$ cat src/rtl/mpt_pkg.sv
// MPT walker shared types: transaction payload, mode encodings, MPTE fields,
// fault causes, walk FSM states and table-index helpers.
package mpt_pkg;

  localparam int unsigned SPA_WIDTH    = 64;
  localparam int unsigned PPN_WIDTH    = 44;
  localparam int unsigned LVL_WIDTH    = 3;
  localparam int unsigned IDX_WIDTH    = 9;
  localparam int unsigned PAGE_SHIFT   = 12;
  localparam int unsigned MPTE_V       = 0;
  localparam int unsigned MPTE_L       = 1;
  localparam int unsigned MPTE_PPN_LSB = 10;
  localparam int unsigned MPTE_PPN_MSB = 53;

  typedef enum logic [3:0] {
    MPT_BARE    = 4'd0,
    MPT_SMMPT43 = 4'd1,
    MPT_SMMPT52 = 4'd2,
    MPT_SMMPT64 = 4'd3
  } mpt_mode_e;

  typedef struct packed {
    mpt_mode_e              mode;
    logic [15:0]            sdid;
    logic [PPN_WIDTH-1:0]   ppn;
  } mmpt_t;

  typedef struct packed {
    mmpt_t                  mmpt;
    logic [SPA_WIDTH-1:0]   spa;
  } mptw_transaction_t;

  typedef enum logic [1:0] {
    FAULT_NONE    = 2'd0,
    FAULT_FORMAT  = 2'd1,
    FAULT_INVALID = 2'd2,
    FAULT_ACCESS  = 2'd3
  } mpt_fault_e;

  typedef enum logic [2:0] {
    S_IDLE     = 3'd0,
    S_REQ      = 3'd1,
    S_WAIT_RSP = 3'd2,
    S_RESULT   = 3'd3,
    S_DRAIN    = 3'd4
  } mpt_walk_state_e;

  // Table depth per mode; BARE never reaches the walker (rejected upstream).
  function automatic logic [LVL_WIDTH-1:0] mpt_levels(input mpt_mode_e mode);
    case (mode)
      MPT_SMMPT43: return LVL_WIDTH'(3);
      MPT_SMMPT52: return LVL_WIDTH'(4);
      MPT_SMMPT64: return LVL_WIDTH'(5);
      default:     return LVL_WIDTH'(1);
    endcase
  endfunction

  // 9-bit table index for a level: spa[20+9*level : 12+9*level].
  function automatic logic [IDX_WIDTH-1:0] mpt_index(input logic [SPA_WIDTH-1:0] spa,
                                                     input mpt_mode_e mode,
                                                     input logic [LVL_WIDTH-1:0] level);
    if (level >= mpt_levels(mode)) return '0;
    return IDX_WIDTH'(spa >> (PAGE_SHIFT + IDX_WIDTH * 32'(level)));
  endfunction

endpackage

$ cat src/rtl/mpt_walk_stage_if.sv
// MPTE memory read port: valid/ready request, always-accepted response.
//   master: walker (drives req_valid/req_addr)
//   slave : memory (drives req_ready and the response)
interface mpt_mem_if #(
  parameter int unsigned PA_WIDTH   = 64,
  parameter int unsigned MPTE_WIDTH = 64
);
  logic                  req_valid;
  logic                  req_ready;
  logic [PA_WIDTH-1:0]   req_addr;
  logic                  rsp_valid;
  logic [MPTE_WIDTH-1:0] rsp_data;
  logic                  rsp_err;

  modport master (
    output req_valid, req_addr,
    input  req_ready, rsp_valid, rsp_data, rsp_err
  );

  modport slave (
    input  req_valid, req_addr,
    output req_ready, rsp_valid, rsp_data, rsp_err
  );
endinterface

$ cat src/rtl/mpt_addr_gen.sv
// MPTE byte address for one walk level: base + (index << 3).
//   base/spa/mode/level in, addr_c out (combinational).
module mpt_addr_gen
  import mpt_pkg::*;
#(
  parameter int unsigned PA_WIDTH = 64
) (
  input  logic [PA_WIDTH-1:0]  base,
  input  logic [SPA_WIDTH-1:0] spa,
  input  mpt_mode_e            mode,
  input  logic [LVL_WIDTH-1:0] level,
  output logic [PA_WIDTH-1:0]  addr_c
);

  assign addr_c = base + PA_WIDTH'({mpt_index(spa, mode, level), 3'b000});

endmodule

$ cat src/rtl/mpt_walk_stage.sv
// MPT walk stage: accepts one format-checked transaction, walks the memory
// protection table one MPTE read per level, returns leaf MPTE or fault cause.
//   clk_i/rst_ni           clock, async active-low reset
//   cf_*                   transaction in from check-format stage, walk_ready_o
//   flush_i                abort current walk
//   mem                    MPTE read port (master side)
//   walk_*                 result out to permission-check stage
module mpt_walk_stage
  import mpt_pkg::*;
#(
  parameter int unsigned PA_WIDTH   = 64,
  parameter int unsigned MPTE_WIDTH = 64
) (
  input  logic                   clk_i,
  input  logic                   rst_ni,
  input  mptw_transaction_t      cf_transaction_i,
  input  logic                   cf_valid_i,
  input  logic                   cf_format_error_i,
  output logic                   walk_ready_o,
  input  logic                   flush_i,
  mpt_mem_if.master              mem,
  output logic                   walk_valid_o,
  input  logic                   walk_ready_i,
  output mptw_transaction_t      walk_transaction_o,
  output logic [MPTE_WIDTH-1:0]  walk_mpte_o,
  output logic                   walk_fault_o,
  output logic [1:0]             walk_fault_cause_o
);

  mpt_walk_state_e        state_q, state_d;
  mptw_transaction_t      txn_q, txn_d;
  logic [PA_WIDTH-1:0]    base_q, base_d;
  logic [LVL_WIDTH-1:0]   level_q, level_d;
  logic [MPTE_WIDTH-1:0]  mpte_q, mpte_d;
  logic                   fault_q, fault_d;
  mpt_fault_e             cause_q, cause_d;
  logic [PA_WIDTH-1:0]    addr_c;
  logic [PA_WIDTH-1:0]    addr_q;
  logic                   req_valid_q, ready_q, walk_valid_q;

  // Address is computed from next-state values so the request port is a flop.
  mpt_addr_gen #(.PA_WIDTH(PA_WIDTH)) u_addr_gen (
    .base   (base_d),
    .spa    (txn_d.spa),
    .mode   (txn_d.mmpt.mode),
    .level  (level_d),
    .addr_c (addr_c)
  );

  // Next-state and datapath updates; flush takes priority over everything.
  always_comb begin
    state_d = state_q;
    txn_d   = txn_q;
    base_d  = base_q;
    level_d = level_q;
    mpte_d  = mpte_q;
    fault_d = fault_q;
    cause_d = cause_q;

    unique case (state_q)
      S_IDLE: begin
        if (!flush_i && cf_valid_i) begin
          txn_d  = cf_transaction_i;
          mpte_d = '0;
          if (cf_format_error_i) begin
            fault_d = 1'b1;
            cause_d = FAULT_FORMAT;
            state_d = S_RESULT;
          end else begin
            fault_d = 1'b0;
            cause_d = FAULT_NONE;
            level_d = mpt_levels(cf_transaction_i.mmpt.mode) - LVL_WIDTH'(1);
            base_d  = PA_WIDTH'({cf_transaction_i.mmpt.ppn, 12'b0});
            state_d = S_REQ;
          end
        end
      end

      S_REQ: begin
        // A request accepted alongside the flush is in flight: drain it.
        if (mem.req_ready)  state_d = flush_i ? S_DRAIN : S_WAIT_RSP;
        else if (flush_i)   state_d = S_IDLE;
      end

      S_WAIT_RSP: begin
        if (mem.rsp_valid) begin
          if (flush_i) begin
            state_d = S_IDLE;
          end else if (mem.rsp_err) begin
            fault_d = 1'b1;
            cause_d = FAULT_ACCESS;
            state_d = S_RESULT;
          end else if (!mem.rsp_data[MPTE_V]) begin
            fault_d = 1'b1;
            cause_d = FAULT_INVALID;
            state_d = S_RESULT;
          end else if (mem.rsp_data[MPTE_L]) begin
            mpte_d  = mem.rsp_data;
            state_d = S_RESULT;
          end else if (level_q == '0) begin
            fault_d = 1'b1;
            cause_d = FAULT_INVALID;
            state_d = S_RESULT;
          end else begin
            base_d  = PA_WIDTH'({mem.rsp_data[MPTE_PPN_MSB:MPTE_PPN_LSB], 12'b0});
            level_d = level_q - LVL_WIDTH'(1);
            state_d = S_REQ;
          end
        end else if (flush_i) begin
          state_d = S_DRAIN;
        end
      end

      S_RESULT: begin
        if (flush_i || walk_ready_i) state_d = S_IDLE;
      end

      S_DRAIN: begin
        if (mem.rsp_valid) state_d = S_IDLE;
      end

      default: state_d = S_IDLE;
    endcase
  end

  // State, datapath and registered handshake outputs.
  always_ff @(posedge clk_i or negedge rst_ni) begin
    if (!rst_ni) begin
      state_q      <= S_IDLE;
      txn_q        <= '0;
      base_q       <= '0;
      level_q      <= '0;
      mpte_q       <= '0;
      fault_q      <= 1'b0;
      cause_q      <= FAULT_NONE;
      addr_q       <= '0;
      req_valid_q  <= 1'b0;
      ready_q      <= 1'b1;
      walk_valid_q <= 1'b0;
    end else begin
      state_q      <= state_d;
      txn_q        <= txn_d;
      base_q       <= base_d;
      level_q      <= level_d;
      mpte_q       <= mpte_d;
      fault_q      <= fault_d;
      cause_q      <= cause_d;
      addr_q       <= addr_c;
      req_valid_q  <= (state_d == S_REQ);
      ready_q      <= (state_d == S_IDLE);
      walk_valid_q <= (state_d == S_RESULT);
    end
  end

  assign mem.req_valid          = req_valid_q;
  assign mem.req_addr           = addr_q;
  assign walk_ready_o           = ready_q;
  assign walk_valid_o           = walk_valid_q;
  assign walk_transaction_o     = txn_q;
  assign walk_mpte_o            = mpte_q;
  assign walk_fault_o           = fault_q;
  assign walk_fault_cause_o     = cause_q;

endmodule

$ cat src/flat_wrapper.sv
// flat-port wrapper written by rule: the top's interface ports become plain ports
module mpt_walk_stage_flat import mpt_pkg::*;
#(
  parameter int unsigned PA_WIDTH   = 64,
  parameter int unsigned MPTE_WIDTH = 64
)
  (clk_i, rst_ni, cf_transaction_i, cf_valid_i, cf_format_error_i, walk_ready_o, flush_i, walk_valid_o, walk_ready_i, walk_transaction_o, walk_mpte_o, walk_fault_o, walk_fault_cause_o, mem_req_valid, mem_req_addr, mem_req_ready, mem_rsp_valid, mem_rsp_data, mem_rsp_err);
  mpt_mem_if #(.PA_WIDTH(PA_WIDTH), .MPTE_WIDTH(MPTE_WIDTH)) mem_i ();
  input  logic clk_i;
  input  logic rst_ni;
  input  mptw_transaction_t cf_transaction_i;
  input  logic cf_valid_i;
  input  logic cf_format_error_i;
  output logic walk_ready_o;
  input  logic flush_i;
  output logic walk_valid_o;
  input  logic walk_ready_i;
  output mptw_transaction_t walk_transaction_o;
  output logic [MPTE_WIDTH-1:0] walk_mpte_o;
  output logic walk_fault_o;
  output logic [1:0] walk_fault_cause_o;
  output wire logic [$bits(mem_i.req_valid)-1:0] mem_req_valid;
  output wire logic [$bits(mem_i.req_addr)-1:0] mem_req_addr;
  input wire logic [$bits(mem_i.req_ready)-1:0] mem_req_ready;
  input wire logic [$bits(mem_i.rsp_valid)-1:0] mem_rsp_valid;
  input wire logic [$bits(mem_i.rsp_data)-1:0] mem_rsp_data;
  input wire logic [$bits(mem_i.rsp_err)-1:0] mem_rsp_err;
  assign mem_req_valid = mem_i.req_valid;
  assign mem_req_addr = mem_i.req_addr;
  assign mem_i.req_ready = mem_req_ready;
  assign mem_i.rsp_valid = mem_rsp_valid;
  assign mem_i.rsp_data = mem_rsp_data;
  assign mem_i.rsp_err = mem_rsp_err;
  mpt_walk_stage #(.PA_WIDTH(PA_WIDTH), .MPTE_WIDTH(MPTE_WIDTH)) u_core (.clk_i(clk_i), .rst_ni(rst_ni), .cf_transaction_i(cf_transaction_i), .cf_valid_i(cf_valid_i), .cf_format_error_i(cf_format_error_i), .walk_ready_o(walk_ready_o), .flush_i(flush_i), .mem(mem_i), .walk_valid_o(walk_valid_o), .walk_ready_i(walk_ready_i), .walk_transaction_o(walk_transaction_o), .walk_mpte_o(walk_mpte_o), .walk_fault_o(walk_fault_o), .walk_fault_cause_o(walk_fault_cause_o));
endmodule
$ cat config.mk
export PLATFORM = ihp-sg13g2
export DESIGN_NAME = mpt_walk_stage_flat
export DESIGN_NICKNAME = d
export VERILOG_FILES = /design/src/rtl/mpt_pkg.sv /design/src/rtl/mpt_walk_stage_if.sv /design/src/rtl/mpt_addr_gen.sv /design/src/rtl/mpt_walk_stage.sv /design/src/flat_wrapper.sv
export SDC_FILE = /design/constraint.sdc
export NUM_CORES = 1
export LEC_CHECK = 0
export BUFFER_PORTS_ARGS = -buffer_cell sg13g2_buf_2
export CAP_MARGIN = 20
export CORE_ASPECT_RATIO = 0.6
export CORE_MARGIN = 30
export CORE_UTILIZATION = 23
export CTS_CLUSTER_SIZE = 6
export DETAILED_ROUTE_END_ITERATION = 16
export PLACE_DENSITY_LB_ADDON = 0.05
export SLEW_MARGIN = 20
export SYNTH_ARGS = -nofsm -noshare
export SYNTH_HDL_FRONTEND = slang
export SYNTH_SLANG_ARGS = --single-unit
$ cat constraint.sdc
create_clock -name clk_i -period 6 [get_ports clk_i]
set_input_delay 0.6 -clock clk_i [delete_from_list [all_inputs] [get_ports clk_i]]
set_output_delay 0.6 -clock clk_i [all_outputs]
set_load 0.02 [all_outputs]
==> reports/qor.yml, run 1 <==
design_area_um2: 34100
crit_chain: "buf_2 > nand2b_1 > nor4_2 > a21oi_2 > nand2b_1 > buf_2 > buf_1 > a221oi_1 > nor2_2 > nand4_1 > nor4_2 > nand3_1 > or4_1 > inv_2 > nand3_1 > buf_1 > buf_1 > nor3_2 > xor2_1"
die_y_um: 325
grt_pass1_vias: 12800
worstSkewPairLatency_ps: 300
vias: 11400
cts_tree: "built"
worstSetupPathDepth: 19
start_util_pct: 23.1
setup_tns_ps: 0
pwr-share-comb_pct: 30.7
cts_inserted_buffers: 64
ctsHoldBuffers: 0
path_delay_family: "simple AND/OR/NAND/NOR gates"
outcome: "completed"
cp-end-kind: "register"
grt_overflow: 0
drc: 0
cap_violations: 0
antenna_found_initial: 0
placed_cell_area_um2: 31100
hold_violations: 0
nNetsFinal: 2083
synth_warnings: 1
gp_congestion: 0.537
whs_path_depth: 1
path_class: "in -> reg"
crit_path_top_delay_cell: "nand4_1"
die_x_um: 502
areaGrowthSynthToFinish_pct: 26.1
syn_area_um2: 27000
diodes: 0
firstDrtPassIters: 6
clock.fmax_mhz: 243
fin_worst_skew_ps: 14.9
p_switching_w: 0.00291
cp_max_fo: 8
grt_pass1_wl_um: 118000
min_path_type: "reg -> reg"
clk_pin_slew_ps: 20
num_rows: 70
ys_top_cells_by_area: "dfrbpq_1 59%, mux2_1 8.7%, nand2_1 4.6%, o21ai_1 3.7%, xnor2_1 2.4%"
cpMostUsedCell: "buf_1"
power.total_w: 0.0100
clock-sinks: 328
critPathLaunchType: "primary input"
p_int_w: 0.00712
ys_seq_area_share_pct: 59.5
syn_avg_cell_area_um2: 20.7
cts_max_level: 3
synth.most_common_cell: "dfrbpq_1"
placed_cells: 1816
synth_common_cells: "328 x dfrbpq_1, 171 x nand2_1, 129 x mux2_1"
core_area_um2: 117000
hpwl_um: 71300
drt_iter0_markers: 450
worst-path-buf-inv: 6
rsz0062_at_grt: "false"
port_buffers: 462
io_pins: 463
die_area_um2: 164000
ctsRootBufferMaster: "buf_16"
nWellTaps: 0
wl_per_cell_um: 45.7
cts_buffer_depth: 3
cts_setup_buffers: 0
synth_fp_nets: 1507
worst-slew-pin-transition_ps: 603
crit_path_max_incr_delay_ps: 370
powerDensity_nw_per_um2: 295
ant_nets: 0
max_slew_margin_pct: 76.0
worst_ep_required_time_ps: 6160
final_cells: 1882
setup_viol: 0
switching_share_pct: 29.0
ys_ff_latch: 328
vdd_drop_max_v: 0.00405
crit_arrival_ps: 4270
grt_use_total_pct: 6.64
fin_hold_ws_ps: 270
reg2regPathDepth: 18
period_needed_ps: 4110
pwr-share-clk_pct: 23.4
routed_wl_um: 86000
yosysTopAreaCell: "dfrbpq_1"
leakage_nw: 5390
grt_max_degree: 9
yosysUniqueCellTypes: 42
drv_slew: 0
drv_fanout: 0
post_cts_resized: 0
synth_top_cell_area_share_pct: 59.5
ys.flop_type: "dfrbpq_1"
p_seq_share_pct: 45.9
syn-instance-count: 1306
layout-drive-gt1-share_pct: 30.3
period_share_pct: 68.5
viasPerCell: 6.04
-- state kept, by name (all words and copies together) (netlist names) --
register / flops
u_core.base_q: 64
u_core.level_q: 3
u_core.mem.req_addr: 61
u_core.mem.req_valid: 1
u_core.state_q: 3
u_core.walk_fault_cause_o: 2
u_core.walk_fault_o: 1
u_core.walk_mpte_o: 63
u_core.walk_ready_o: 1
u_core.walk_transaction_o: 128
u_core.walk_valid_o: 1
-- cells by family after synthesis --
| kind of cell | after synthesis | synth area share [%] |
|---|---|---|
| flops | 328 | 59.5 |
| mux | 140 | 10.0 |
| buf+inv | 164 | 5.64 |
| simple gates | 405 | 13.5 |
| compound gates | 209 | 8.14 |
| xor+xnor | 60 | 3.22 |
-- layout by cell type (no fill, tap or decap), types with 43 or more instances in the layout --
cell type  count
buf_16        65
inv_1         68
nor2_1        43
buf_2        463
nand2_1      171
and2_1        48
buf_1        139
xnor2_1       44
o21ai_1      111
dfrbpq_1     328
mux2_1       129
-- power by group through the flow --
| stage | logic [W] | registers [W] | clock network [W] |
|---|---|---|---|
| after floorplan | 0.00154 | 0.00498 | 0 |
| after detailed placement | 0.00318 | 0.00464 | 0 |
| after global routing | 0.00340 | 0.00468 | 0.00246 |
| after global placement | 0.00321 | 0.00464 | 0 |
| after CTS | 0.00319 | 0.00463 | 0.00237 |
| final | 0.00309 | 0.00460 | 0.00235 |
-- layer usage --
layer / global-route usage (%) / up-vias / wire length [um]
Metal5: 0 / - / 0
Metal2: 15.3 / 5408 / 44900
Metal1: - / 5889 / -
Metal3: 11.6 / 69 / 40800
Metal4: 0 / 0 / 340
-- through the flow --
step           utilization [%]  worst slack, ps
2_1_floorplan                -             3060
3_3_place_gp              26.6             1360
3_5_place_dp              26.6             1400
4_1_cts                   29.1             1760
5_1_grt                   29.1             1370
6_report                  29.1             1890
-- final timing paths --
check,startpoint,end,slack (ps)
min,u_core.base_q[2]$_DFFE_PN0P_,u_core.base_q[2]$_DFFE_PN0P_,270
min in group asynchronous,rst_ni,u_core.walk_transaction_o[81]$_DFFE_PN0P_,710
max reg2reg,u_core.level_q[1]$_DFF_PN0_,u_core.mem.req_addr[52]$_DFF_PN0_,1940
min reg2reg,u_core.base_q[2]$_DFFE_PN0P_,u_core.base_q[2]$_DFFE_PN0P_,270
max in group asynchronous,rst_ni,u_core.walk_transaction_o[18]$_DFF_PN0_,3900
max,flush_i,u_core.mem.req_addr[52]$_DFF_PN0_,1890
-- area by class of cell --
cell class	count	area, um^2
Inverter	72	403
Multi-Input combinational cell	814	9420
Timing Repair Buffer	602	5210
Clock inverter	1	7.26
Sequential cell	328	16100
Clock buffer	65	2950
Fill cell	7815	82900
-- worst register-to-register path: cells and delay by family, from the launching register on --
family	cells	stage delay, ps
AOI/OAI and AO/OA	2	430
xor gates and xnor gates	1	110
buffers and inverters	5	910
DFF	1	280
and+or+nand+nor	10	2210
No activity file was read; power rests on OpenSTA's default activity.
==> run 2, diff against run 1 <==
==> constraint.sdc (replaced) <==
create_clock -name clk_i -period 3.7 [get_ports clk_i]
set_input_delay 0.37 -clock clk_i [delete_from_list [all_inputs] [get_ports clk_i]]
set_output_delay 0.37 -clock clk_i [all_outputs]
set_load 0.02 [all_outputs]
==> reports/qor.yml, run 2 (synthesis results as in run 1) <==
outcome: "completed"
powerDensity_nw_per_um2: 474  # +61%
grt_max_degree: 9  # unchanged
vdd_drop_max_v: 0.00705  # +74%
cp_max_fo: 8  # unchanged
routed_wl_um: 86700  # +0.90%
period_needed_ps: 3390
port_buffers: 462  # unchanged
setup_viol: 0  # unchanged
critPathLaunchType: "register"
crit_path_max_incr_delay_ps: 270  # -100 ps
cap_violations: 0  # unchanged
drv_slew: 0  # unchanged
fin_worst_skew_ps: 10.9  # -3.96 ps
final_cells: 1923  # +2.2%
wl_metal3_um: 41500  # +1.7%
cp-end-kind: "register"
seq_area_um2: 16100  # unchanged
period_share_pct: 91.7
drt_iter0_markers: 444  # -1.3%
areaGrowthSynthToFinish_pct: 27.8
crit_path_top_delay_cell: "or2_1"
cpMostUsedCell: "buf_1"
crit_arrival_ps: 3550  # -720 ps
viasPerCell: 5.97  # -1.2%
power.total_w: 0.0164  # +63%
hold_violations: 0  # unchanged
min_path_type: "in -> reg"
setup_tns_ps: 0  # unchanged
gp_congestion: 0.536  # -0.20%
highest_layer: "Metal4"
drc: 0  # unchanged
core_area_um2: 117000  # unchanged
clk_pin_slew_ps: 20  # about the same
cts_max_level: 3  # unchanged
hpwl_um: 72300  # +1.4%
die_y_um: 325  # unchanged
worstSetupStartpoint: "u_core.state_q[0]$_DFF_PN0_"
dp_slack_ps: 162  # -1240 ps
leakage_nw: 5370  # -0.37%
setup_slack_ps: 307  # -1580 ps
metal4_length_um: 344  # +1.2%
max_slew_margin_pct: 74.6  # -1.3 points
grt_pass1_wl_um: 119000  # +1.4%
cts_inserted_buffers: 64  # unchanged
grt_pass1_vias: 13100  # +2.2%
grt_overflow: 0  # unchanged
mostFrequentLayoutCells: "477 x buf_2, 328 x dfrbpq_1, 170 x nand2_1, 156 x buf_1, 129 x mux2_1"
worst-slew-pin-transition_ps: 637  # +33.5 ps
antenna_found_initial: 0  # unchanged
nNetsFinal: 2124  # +2.0%
ant_nets: 0  # unchanged
drv_fanout: 0  # unchanged
ctsRootBufferMaster: "buf_16"
nFillCells: 7802  # -0.17%
largest_register_ff_count: 128  # unchanged
design_area_um2: 34500  # +1.4%
clock.fmax_mhz: 295
cts_buffer_depth: 3  # unchanged
nWellTaps: 0  # unchanged
firstDrtPassIters: 4  # -2
clock-sinks: 328  # unchanged
grt_use_total_pct: 6.74  # +0.092 points
placed_cells: 1856  # +2.2%
cts_tree: "built"
multi_input_area_um2: 9430  # about the same
final_common_cell: "buf_2"
io_pins: 463  # unchanged
worstSkewPairLatency_ps: 300  # about the same
worst-path-buf-inv: 4  # -2
min-delay-start: "mem_rsp_data[61]"
path_delay_family: "compound AO/OA/AOI/OAI gates"
crit_chain: "or2_1 > or4_1 > or2_1 > a21oi_1 > buf_1 > buf_1 > o21ai_1 > a221oi_1 > o21ai_1 > a221oi_1 > a21o_2 > a21o_1 > nand3_1 > buf_8 > buf_1 > nor3_2 > xnor2_1"
start_util_pct: 23.1  # unchanged
placed_cell_area_um2: 31500  # +1.4%
worst_ep_required_time_ps: 3860  # -2300 ps
num_rows: 70  # unchanged
r2r_start: "u_core.state_q[0]$_DFF_PN0_"
wl_per_cell_um: 45.1  # -1.2%
diodes: 0  # unchanged
layout-drive-gt1-share_pct: 31.0  # +0.65 points
die_area_um2: 164000  # unchanged
rsz0062_at_grt: "false"
path_class: "reg -> reg"
die_x_um: 502  # unchanged
vias: 11500  # +0.99%
wl_metal2_um: 44900  # +0.17%
run 2: worst register-to-register path, stage by stage, from the launching register on:
cell and delay, ps:
dfrbpq_1 230, or2_1 270, or4_1 240, or2_1 120, a21oi_1 130, buf_1 210
buf_1 240, o21ai_1 250, a221oi_1 230, o21ai_1 100, a221oi_1 170, a21o_2 140
a21o_1 240, nand3_1 210, buf_8 150, buf_1 100, nor3_2 120, xnor2_1 110
run 2: power breakdown:
part           switching [W]  total [W]  internal (W)
logic                0.00302    0.00512       0.00211
registers           0.000492    0.00745       0.00696
clock network        0.00123    0.00378       0.00255
total                0.00474     0.0164        0.0116
run 2: area by class of cell:
| class | count | area share, % |
|---|---|---|
| Sequential cell | 328 | 46.5 |
| Multi-Input combinational cell | 814 | 27.3 |
| Timing Repair Buffer | 643 | 16.4 |
| Clock buffer | 65 | 8.54 |
| Inverter | 72 | 1.17 |
| Clock inverter | 1 | 0.0210 |
run 2: worst paths after layout:
path                                                              to  slack, ps  cells after the start
max                                u_core.mem.req_addr[55]$_DFF_PN0_        310                     17
min                               u_core.walk_mpte_o[61]$_DFFE_PN0P_        250                      3
max reg2reg                        u_core.mem.req_addr[55]$_DFF_PN0_        310                     17
min reg2reg                             u_core.base_q[1]$_DFFE_PN0P_        270                      1
max in group asynchronous    u_core.walk_transaction_o[56]$_DFF_PN0_       2300                      5
min in group asynchronous  u_core.walk_transaction_o[95]$_DFFE_PN0P_        530                      2
run 2: routing by layer:
| layer | global-route usage (%) | vias to the layer above |
|---|---|---|
| Metal3 | 12.0 | 50 |
| Metal1 | - | 5977 |
| Metal4 | 0 | 0 |
| Metal2 | 15.2 | 5452 |
| Metal5 | 0 | - |
run 2: per-stage QoR:
| step | hold WS [ps] | util [%] |
|---|---|---|
| 6_report | 248 | 29.5 |
| 5_1_grt | 172 | 29.5 |
| 4_1_cts | 163 | 29.5 |
| 3_5_place_dp | 266 | 27.0 |
| 3_3_place_gp | 265 | 27.0 |
| 2_1_floorplan | 252 | - |
run 2: timing repair:
action	4_1_cts	5_1_grt
setup buffers	0	1
hold buffers	0	0
hold endpoints to repair	0	0
setup endpoints to repair	0	3
gates resized for setup	0	1
==> run 3, diff against run 2 <==
--- a/config.mk
+++ b/config.mk
@@ -10,6 +10,7 @@
 export CORE_ASPECT_RATIO = 0.6
 export CORE_MARGIN = 30
 export CORE_UTILIZATION = 23
+export CTS_CLUSTER_DIAMETER = 120
 export CTS_CLUSTER_SIZE = 6
 export DETAILED_ROUTE_END_ITERATION = 16
 export PLACE_DENSITY_LB_ADDON = 0.05
==> constraint.sdc (replaced) <==
create_clock -name clk_i -period 3.9 [get_ports clk_i]
set_input_delay 0.39 -clock clk_i [delete_from_list [all_inputs] [get_ports clk_i]]
set_output_delay 0.39 -clock clk_i [all_outputs]
set_load 0.02 [all_outputs]
==> reports/qor.yml, run 3 (synthesis results as in run 1) <==
outcome: "completed"
cts_inserted_buffers: 64  # unchanged
cts_tree: "built"
path_class: "reg -> reg"
worstSkewPairLatency_ps: 300  # about the same
clk_pin_slew_ps: 20  # about the same
routed_wl_um: 86900  # +0.13%
die_area_um2: 164000  # unchanged
grt_max_degree: 9  # unchanged
drv_fanout: 0  # unchanged
viasPerCell: 5.94  # -0.52%
ant_nets: 0  # unchanged
nWellTaps: 0  # unchanged
die_y_um: 325  # unchanged
period_needed_ps: 3520  # +128 ps
cp-end-kind: "register"
areaGrowthSynthToFinish_pct: 27.5
worst-slew-pin-transition_ps: 532  # -104 ps
crit_path_top_delay_cell: "or2_1"
vdd_drop_max_v: 0.00930  # +32%
antenna_found_initial: 0  # unchanged
num_rows: 70  # unchanged
critPathLaunchType: "register"
die_x_um: 502  # unchanged
period_share_pct: 90.3  # -1.4 points
wl_per_cell_um: 45.4  # +0.60%
hpwl_um: 72400  # +0.10%
grt_pass1_wl_um: 119000  # -0.40%
cap_violations: 0  # unchanged
mostFrequentLayoutCells: "479 x buf_2, 328 x dfrbpq_1, 171 x nand2_1, 146 x buf_1, 129 x mux2_1"
firstDrtPassIters: 4  # unchanged
fin_worst_skew_ps: 11.0  # +0.0294 ps
setup_tns_ps: 0  # unchanged
max_slew_margin_pct: 78.8  # +4.2 points
powerDensity_nw_per_um2: 452  # -4.7%
final_common_cell: "buf_2"
crit_path_max_incr_delay_ps: 290  # +20 ps
drc: 0  # unchanged
largest_register_ff_count: 128  # unchanged
leakage_nw: 5370  # +0.17%
hold_violations: 0  # unchanged
cts_buffer_depth: 3  # unchanged
io_pins: 463  # unchanged
drv_slew: 0  # unchanged
fin_hold_ws_ps: 260  # +12.0 ps
cpMostUsedCell: "buf_1"
diodes: 0  # unchanged
cp_max_fo: 8  # unchanged
setup_viol: 0  # unchanged
gp_congestion: 0.541  # +0.97%
rsz0062_at_grt: "false"
min_path_type: "in -> reg"
clock-sinks: 328  # unchanged
worst_ep_required_time_ps: 4060  # +200 ps
clock.fmax_mhz: 284  # -3.6%
vias: 11400  # -0.98%
crit_arrival_ps: 3680  # +130 ps
post_cts_resized: 0  # unchanged
port_buffers: 462  # unchanged
cts_setup_buffers: 0  # unchanged
drt_iter0_markers: 421  # -5.2%
cts_max_level: 3  # unchanged
layout-drive-gt1-share_pct: 31.1  # +0.15 points
grt_overflow: 0  # unchanged
grt_use_total_pct: 6.72  # -0.015 points
core_area_um2: 117000  # unchanged
nFillCells: 7775  # -0.35%
ctsRootBufferMaster: "buf_16"
start_util_pct: 23.1  # unchanged
ctsHoldBuffers: 0  # unchanged
crit_chain: "or2_1 > or4_1 > or2_1 > a21oi_1 > buf_4 > buf_1 > o21ai_1 > a221oi_1 > o21ai_1 > a221oi_1 > a21o_2 > a21o_1 > buf_1 > nand3_1 > buf_1 > nor3_2 > xnor2_1"
grt_pass1_vias: 13000  # -1.1%
nNetsFinal: 2115  # -0.42%
run 3: cell count changes in the layout (fill, tap and decap cells not counted), sizes merged:
cell	change
buf	-9
run 3: area by class of cell:
type	count	area (um^2)	share of cell area, %
multi-input combinational	814	9420	27.4
inverter	72	403	1.17
timing repair buffer	634	5590	16.2
clock inverter	1	7.26	0.0211
sequential	328	16100	46.7
clock buffer	65	2950	8.56
run 3: final timing paths:
check                      slack (ps)  cells after the start                                         to                         start
min reg2reg                       270                      1               u_core.base_q[2]$_DFFE_PN0P_  u_core.base_q[2]$_DFFE_PN0P_
max reg2reg                       380                     17          u_core.mem.req_addr[22]$_DFF_PN0_   u_core.state_q[0]$_DFF_PN0_
max in group asynchronous        2460                      5          u_core.walk_mpte_o[6]$_DFFE_PN0P_                        rst_ni
min in group asynchronous         380                      1  u_core.walk_transaction_o[75]$_DFFE_PN0P_                        rst_ni
max                               380                     17          u_core.mem.req_addr[22]$_DFF_PN0_   u_core.state_q[0]$_DFF_PN0_
min                               260                      3         u_core.walk_mpte_o[59]$_DFFE_PN0P_              mem_rsp_data[59]
run 3: worst max-delay path, delay by kind of cell, from the launching register on:
family / cells / cell delay, ps
AO/OA/AOI/OAI: 7 / 1200
AND/OR/NAND/NOR: 5 / 1060
buffers and inverters: 4 / 760
flip-flops: 1 / 230
XOR/XNOR: 1 / 110
run 3: power breakdown:
group          internal, W  total [W]  switching (W)
clock network      0.00242    0.00360        0.00117
logic              0.00202    0.00489        0.00287
registers          0.00660    0.00707       0.000465
total               0.0110     0.0156        0.00451
run 3: stage by stage:
stage / total power [W] / cell area [um^2] / setup WS [ps] / std cells / util, %
after CTS: 0.0158 / 34400 / 291 / 1914 / 29.4
after global routing: 0.0164 / 34400 / 19.1 / 1914 / 29.4
after floorplan: 0.0100 / 27000 / 1170 / 1306 / -
after detailed placement: 0.0121 / 31500 / 250 / 1848 / 26.9
final: 0.0156 / 34400 / 379 / 1914 / 29.4
after global placement: 0.0122 / 31500 / 283 / 1848 / 26.9
run 3: layer usage:
metal | part of all wire (%) | vias up | wire length (um) | global-route usage (%)
Metal5 | 0.010 | - | 9 | 0
Metal4 | 0.41 | 2 | 353 | 0
Metal3 | 48 | 44 | 41300 | 11.8
Metal2 | 52 | 5369 | 45200 | 15.4
Metal1 | - | 5951 | - | -
